File: src/rtl/seg7_frame_reader.sv
// Observes an active-low, time-multiplexed 4-digit seven-segment bus and
// rebuilds the displayed 16-bit hex value, one debounced digit at a time.
module seg7_frame_reader #(
    parameter int unsigned STABLE_CYCLES = 4
) (
    input  logic        clk,
    input  logic        rst,
    input  logic [6:0]  seg_n,
    input  logic [3:0]  dig_n,
    output logic [15:0] value,
    output logic        valid,
    output logic [3:0]  digit_err,
    output logic        err
);

    localparam int unsigned CNT_W    = 8;
    localparam int unsigned SAMPLE_W = 11;

    logic [SAMPLE_W-1:0] smp;
    logic [CNT_W-1:0]    cnt;
    logic [3:0]          seen;
    logic [3:0]          bad;
    logic [15:0]         shadow;

    logic [SAMPLE_W-1:0] pins_c;
    logic [3:0]          sel_c;
    logic                one_hot_c;
    logic                accept_c;
    logic                commit_c;
    logic                legal_c;
    logic [3:0]          nib_c;
    logic [3:0]          seen_nx_c;
    logic [3:0]          bad_nx_c;
    logic [15:0]         shadow_nx_c;

    // Inverse of the hex-to-segment glyph table; MSB of the result flags a legal glyph.
    function automatic logic [4:0] decode(input logic [6:0] p);
        case (p)
            7'b1000000: decode = {1'b1, 4'h0};
            7'b1111001: decode = {1'b1, 4'h1};
            7'b0100100: decode = {1'b1, 4'h2};
            7'b0110000: decode = {1'b1, 4'h3};
            7'b0011001: decode = {1'b1, 4'h4};
            7'b0010010: decode = {1'b1, 4'h5};
            7'b0000010: decode = {1'b1, 4'h6};
            7'b1111000: decode = {1'b1, 4'h7};
            7'b0000000: decode = {1'b1, 4'h8};
            7'b0010000: decode = {1'b1, 4'h9};
            7'b0001000: decode = {1'b1, 4'hA};
            7'b0000011: decode = {1'b1, 4'hB};
            7'b1000110: decode = {1'b1, 4'hC};
            7'b0100001: decode = {1'b1, 4'hD};
            7'b0000110: decode = {1'b1, 4'hE};
            7'b0001110: decode = {1'b1, 4'hF};
            default:    decode = 5'b0_0000;
        endcase
    endfunction

    // Acceptance fires on the edge where the run of identical samples reaches STABLE_CYCLES.
    always_comb begin
        pins_c    = {dig_n, seg_n};
        sel_c     = ~smp[10:7];
        one_hot_c = (sel_c != 4'd0) && ((sel_c & (sel_c - 4'd1)) == 4'd0);
        accept_c  = one_hot_c && (pins_c == smp) && (cnt == CNT_W'(STABLE_CYCLES - 1));
        commit_c  = (seen == 4'hF);
        {legal_c, nib_c} = decode(smp[6:0]);
    end

    // A commit clears the frame first, so a same-cycle acceptance lands in the new frame.
    always_comb begin
        seen_nx_c   = commit_c ? 4'd0 : seen;
        bad_nx_c    = commit_c ? 4'd0 : bad;
        shadow_nx_c = shadow;
        if (accept_c) begin
            for (int i = 0; i < 4; i++) begin
                if (sel_c[i]) begin
                    seen_nx_c[i] = 1'b1;
                    if (legal_c) begin
                        shadow_nx_c[4*i +: 4] = nib_c;
                        bad_nx_c[i]           = 1'b0;
                    end else begin
                        bad_nx_c[i] = 1'b1;
                    end
                end
            end
        end
    end

    always_ff @(posedge clk or posedge rst) begin
        if (rst) begin
            smp       <= '1;
            cnt       <= '0;
            seen      <= '0;
            bad       <= '0;
            shadow    <= '0;
            value     <= '0;
            valid     <= 1'b0;
            digit_err <= '0;
            err       <= 1'b0;
        end else begin
            smp <= pins_c;
            if (pins_c != smp) begin
                cnt <= CNT_W'(1);
            end else if (cnt != CNT_W'(STABLE_CYCLES)) begin
                cnt <= cnt + CNT_W'(1);
            end
            seen   <= seen_nx_c;
            bad    <= bad_nx_c;
            shadow <= shadow_nx_c;
            valid  <= commit_c;
            if (commit_c) begin
                value     <= shadow;
                digit_err <= bad;
                err       <= |bad;
            end
        end
    end

endmodule

File: config.mk
export PLATFORM = asap7
export DESIGN_NAME = seg7_frame_reader
export DESIGN_NICKNAME = d
export VERILOG_FILES = /design/src/rtl/seg7_frame_reader.sv
export SDC_FILE = /design/constraint.sdc
export NUM_CORES = 1
export LEC_CHECK = 0
export ABC_AREA = 1
export ABC_CLOCK_PERIOD_IN_PS = 750
export BUFFER_PORTS_ARGS = -buffer_cell BUFx2_ASAP7_75t_R
export CAP_MARGIN = 0
export CORE_MARGIN = 0.5
export CORE_UTILIZATION = 55
export CORNER = TC
export CTS_BUF_LIST = BUFx2_ASAP7_75t_R BUFx4_ASAP7_75t_R BUFx8_ASAP7_75t_R
export DETAILED_ROUTE_END_ITERATION = 16
export GPL_TIMING_DRIVEN = 0
export HOLD_SLACK_MARGIN = 10.0
export MAX_ROUTING_LAYER = M5
export PLACE_DENSITY = 0.76
export SKIP_LAST_GASP = 1
export SYNTH_ARGS = -nofsm -noshare
export SYNTH_HDL_FRONTEND = slang
export SYNTH_SLANG_ARGS = --single-unit
export TNS_END_PERCENT = 30
File: constraint.sdc
# times in ps, capacitances in fF
create_clock -name clk -period 750 [get_ports clk]
set_input_delay 187.5 -clock clk [delete_from_list [all_inputs] [get_ports clk]]
set_output_delay 187.5 -clock clk [all_outputs]
set_load 2 [all_outputs]
# [Yosys cells after proc, flatten, opt, wreduce, memory -nomap -nowiden]
# Cells that the tools add are included.
[word_totals] register_bits=65 output_inout_bits=22 mem_count=0 mem_bits_rw=0 latch_bits=0 rom_bits=0
[op_classes] n_reduce_logical=12 eq_ne=20 addsub=2 muxes=16 div=0 magnitude_cmp=0 shift=0 mul=0 bitwise_logic=2
[op_table] operator="$pmux 5 s16" count=1
[op_table] operator="$eq 7x7->1 const B" count=4
[op_table] operator="$eq 7x5->1 const B" count=3
[op_table] operator="$eq 7x6->1 const B" count=3
[op_table] operator="$mux 4" count=4
[op_table] operator="$mux 8" count=2
[op_table] operator="$eq 7x2->1 const B" count=2
[op_table] operator="$eq 7x4->1 const B" count=2
[op_table] operator="$reduce_and 3->1" count=4
[op_table] operator="$eq 11x11->1" count=1
[op_table] operator="$ne 11x11->1" count=1
[op_table] operator="$mux 1" count=9
[op_table] operator="$add 8x1->8 const B" count=1
[op_table] operator="$eq 8x2->1 const B" count=1
[op_table] operator="$ne 8x3->1 const B" count=1
[op_table] operator="$eq 7x3->1 const B" count=1
[op_table] operator="$logic_not 7->1" count=1
[op_table] operator="$and 4x4->4" count=1
[op_table] operator="$eq 4x4->1 const B" count=1
[op_table] operator="$logic_not 4->1" count=1
[op_table] operator="$not 4->4" count=1
[op_table] operator="$reduce_bool 4->1" count=1
[op_table] operator="$reduce_or 4->1" count=1
[op_table] operator="$sub 4x1->4 const B" count=1
[op_table] operator="2 further kinds" count=4

# [Longest topological paths before layout]
[logic_depth] word_depth=8 ltp_mapped=12 depth_no_buf=10

# [Least setup slack after synthesis]
# Ideal clock, no wire load.
[synth_timing] path_kind="input-to-reg" start="in dig_n[2]" end="reg shadow[3]" required_time_ps=722.4 arrival_ps=369.5 setup_ps=27.6 setup_slack_ps=352.8 path_buffers=0 path_stages=8 cell_sequence="XOR2x2 -> NAND2x1 -> NOR2x2 -> NAND2x2 -> NOR2x2 -> NAND3x2 -> NOR2x1 -> OAI21x1"
[synth_via] elab_chain_cells=4
[synth_rtl] element="start: declaration" line="9" rtl="input logic [3:0] dig_n,"
[synth_rtl] element="$eq 11x11->1" line="64" rtl="accept_c = one_hot_c && (pins_c == smp) && (cnt == CNT_W'(STABLE_CYCLES - 1));"
[synth_rtl] element="$logic_and 1x1->1 (2 in a row)" line="64"
[synth_rtl] element="$reduce_and 3->1 (no line)"
[synth_rtl] element="end signal: assignment" line="109" rtl="shadow <= shadow_nx_c;"
[synth_rtl] element="end: declaration" line="23" rtl="logic [15:0] shadow;"
# No other way between the ends.
# A chain may end at the register's enable or synchronous reset.

# [Worst setup path after layout]
[layout_timing] start="in dig_n[2]" end="reg bad[1]"
[layout_via] elab_chain_cells=4
[layout_rtl] element="$eq 11x11->1" line="64"
[layout_rtl] element="$logic_and 1x1->1 (2 in a row)" line="64"
[layout_rtl] element="$mux 4" line="74" rtl="if (accept_c) begin"
[layout_rtl] element="net bad_nx_c[1]" line="33" rtl="logic [3:0] bad_nx_c;"
[layout_rtl] element="end signal: assignment" line="108" rtl="bad <= bad_nx_c;"
[layout_rtl] element="end: declaration" line="22" rtl="logic [3:0] bad;"
# The timed path passes the listed nets, and every way through them passes these cells.

==> results_dict.tcl <==
set metrics [dict create \
    drtIter0Drc 45 \
    crit_top_cell "NOR2x2" \
    die_x_um 11.3 \
    nets 513 \
    fin_crit_ps 364 \
    cts.path.max_buffers 2 \
    synthArstFlopShare_pct 100 \
    num_vias 3256 \
    core-area_sq_um 102 \
    cp_num_buf_inv 1 \
    drt.antenna.violating_nets 0 \
    numCtsBuffers 9 \
    r2r_end "bad[1]" \
    reg2reg_depth 8 \
    power_density_mw_per_mm2 2280 \
    syn_to_final_growth_pct 16.2 \
    dp_hpwl_um 653 \
    fp.dieH_um 11.3 \
    cp_max_fo 7 \
    diodes 0 \
    slowest_stage "NAND3x2" \
    path_delay_family "simple AND/OR/NAND/NOR gates" \
    grt_pass1_wl_um 1430 \
    place.gp.congestion 0.566 \
    ys_ff_latch 65 \
    min-delay-start "seen[0]" \
    r2r_start "smp[10]" \
    grt_setup_unrepaired "no" \
    hold_violations 0 \
    syn_area_sq_um 58.2 \
    clk_pin_slew_worst_paths_ps 34 \
    netlist.area_leader.share_pct 42.4 \
    cts_root_buf "BUFx2" \
    syn_inst 389 \
    ys_types 33 \
    worstHoldPathType "register to register" \
    start_kind "input pin" \
    synthFlopType "DFFASRHQNx1" \
    cpPeakStageDelay_ps 40 \
    drt_wl_total_um 798 \
    cts.sinks 65 \
    tightest_slew_ps 97.6 \
    worstPathCellList "BUFx2, XOR2x2, NAND2x1, NOR2x2, NAND2x2, NOR2x2, NAND3x2, NOR2x1, AOI21x1" \
    std_cell_rows 37 \
    grt.total_usage_pct 11.6 \
    synthTopCellsByArea "DFFASRHQNx1 42%, NOR2x1 9.3%, NAND2x2 6.3%, OAI21x1 4.6%, NAND2x1 4.4%" \
    initial_core_util_pct 57.0 \
    cp.arrival_ps 406 \
    crit_path_end_kind "register" \
    vias_per_cell 5.62 \
    regArea_sq_um 24.6 \
    worstSetupPathType "input pin to register" \
    cts_resized 0 \
    yosysSeqAreaShare_pct 42.4 \
    maxCapViolCount 0 \
    hold_path_depth 1 \
    vdd_drop_max_v 0.000889 \
    ctsHoldBuffers 0 \
    n_fill_cell 559 \
    multi_input_area_sq_um 28.2 \
    clk_latency_ps 64 \
    io-pin-count 35 \
    dieArea_sq_um 127 \
    post-cts-setup-buffer-count 0 \
    status "finished, final reports clean" \
    syn_area_per_cell_sq_um 0.150 \
    fmax_mhz 2750 \
    fin_crit_sh_pct 48.5 \
    setup_viol 0 \
    grt_pass1_vias 3260 \
    fin_skew_ps 6.83 \
    grt_max_degree 30 \
    drive_above_1_share_pct 29.7 \
    rrSetupSlack_ps 420 \
    yosys.area.top_type "DFFASRHQNx1" \
    fin_tns_setup_ps 0 \
    slew_violations 0 \
    finalHoldWorstSlack_ps 55.6 \
    p_leak_nw 50.3 \
    maxSlewHeadroom_pct 69.5 \
    drt-wirelength-per-cell_um 1.38 \
    port_buffers 34 \
    drc 0 \
    cts_tree "done" \
    grt-ovfl-total 0 \
    dr.pass1.iters 2 \
    hold_end "seen[0]" \
    yosys_warnings 1 \
    htreeDepth 3 \
    required_ps 792 \
]
==> kinds of logic (layout without fill, tap and decap cells) <==
group,count (synthesis),count (layout),share of synthesized area [%]
and+or+nand+nor,173,173,34.3
other,1,65,0.0752
buffers and inverters,78,130,9.13
xor gates and xnor gates,12,12,3.31
DFF,65,65,42.4
AOI/OAI and AO/OA,60,60,10.9
==> routing by layer <==
layer	part of all wire, %	vias up	wire (um)	GRT usage (%)
M3	53	107	420	18.6
M6	0	0	0	-
M1	-	1344	-	-
M5	2.6	0	21	2.98
M4	5.4	24	43	1.71
M2	39	1781	312	20.2
M7	0	-	0	-
==> sequential cells by signal, summed over array words and instances (netlist names) <==
name / count
value: 16
smp: 11
seen: 4
valid: 1
shadow: 16
err: 1
cnt: 8
bad: 4
digit_err: 4
==> final cells by class <==
cell class,instances,area share (%)
multi-input cells,245,41.7
clock buffers,12,1.60
clock inverters,4,0.475
tie cells,65,4.21
well taps,74,3.19
repair buffers,36,4.53
inverters,64,4.75
flip-flops and latches,65,36.5
plain buffers,14,3.13
==> cells in the mapped netlist, types with 4 or more instances <==
library cell and count:
OAI21x1 23, AO21x1 24, INVx2 5, NOR3x1 5, AND3x1 5, NAND2x2 25
BUFx6f 4, NAND3x1 14, OR2x2 5, NAND2x1 29, NOR2x2 6, OA21x2 5
INVx1 52, AND2x2 8, NAND3x2 7, DFFASRHQNx1 65, BUFx12f 4, AOI21x1 5
XOR2x2 11, NOR2x1 62, BUFx2 5
==> through the flow <==
stage | power [mW] | std cells | worst slack [ps] | util, % | instance area, sq um
2_1_floorplan | 0.0908 | 453 | 296 | - | 61.0
3_3_place_gp | 0.0935 | 561 | 225 | 64.3 | 65.6
3_5_place_dp | 0.0947 | 563 | 316 | 64.9 | 66.2
4_1_cts | 0.156 | 579 | 388 | 66.3 | 67.6
5_1_grt | 0.161 | 579 | 382 | 66.3 | 67.6
6_report | 0.154 | 579 | 386 | 66.3 | 67.6
==> worst register-to-register path, delay by kind of cell (launching register included) <==
kind	cells	stage delay, ps
buffers and inverters	2	61
AND/OR/NAND/NOR	4	127
AO/OA/AOI/OAI	2	36
flip-flops	1	88
==> how the worst max path moves through the flow <==
stage | startpoint | endpoint | slack [ps] | cells past startpoint
floorplan | rst | smp[0] | 296 | 1
detailed placement | dig_n[2] | shadow[7] | 316 | 9
global route | err | err | 382 | 2
global placement | rst | smp[1] | 225 | 2
finish | dig_n[2] | bad[1] | 386 | 9
CTS | dig_n[2] | shadow[7] | 388 | 9
==> cells in the final DEF, fill, tap and decap left out, types with 2 or more instances in the layout <==
cell type and instances:
AND2x2 8, AND2x4 2, AND3x1 5, AO21x1 24, AOI21x1 5, BUFx12f 5, BUFx2 49, BUFx6f 4
BUFx8 2, DFFASRHQNx1 65, INVx1 51, INVx2 7, INVx3 4, INVx4 4, NAND2x1 29, NAND2x2 25
NAND3x1 14, NAND3x2 7, NOR2x1 62, NOR2x2 6, NOR3x1 5, OA21x2 5, OAI21x1 23, OAI22x1 3
OR2x2 5, OR3x1 2, TIEHIx1 65, XOR2x2 11
==> where the power goes <==
group | switching (mW) | leakage (nW) | internal [mW]
sequential | 0.00116 | 10.3 | 0.0650
combinational | 0.0165 | 38.5 | 0.00952
clock | 0.0376 | 1.52 | 0.0245
total | 0.0553 | 50.3 | 0.0990
Note: power is estimated with default switching activity, not from simulation.
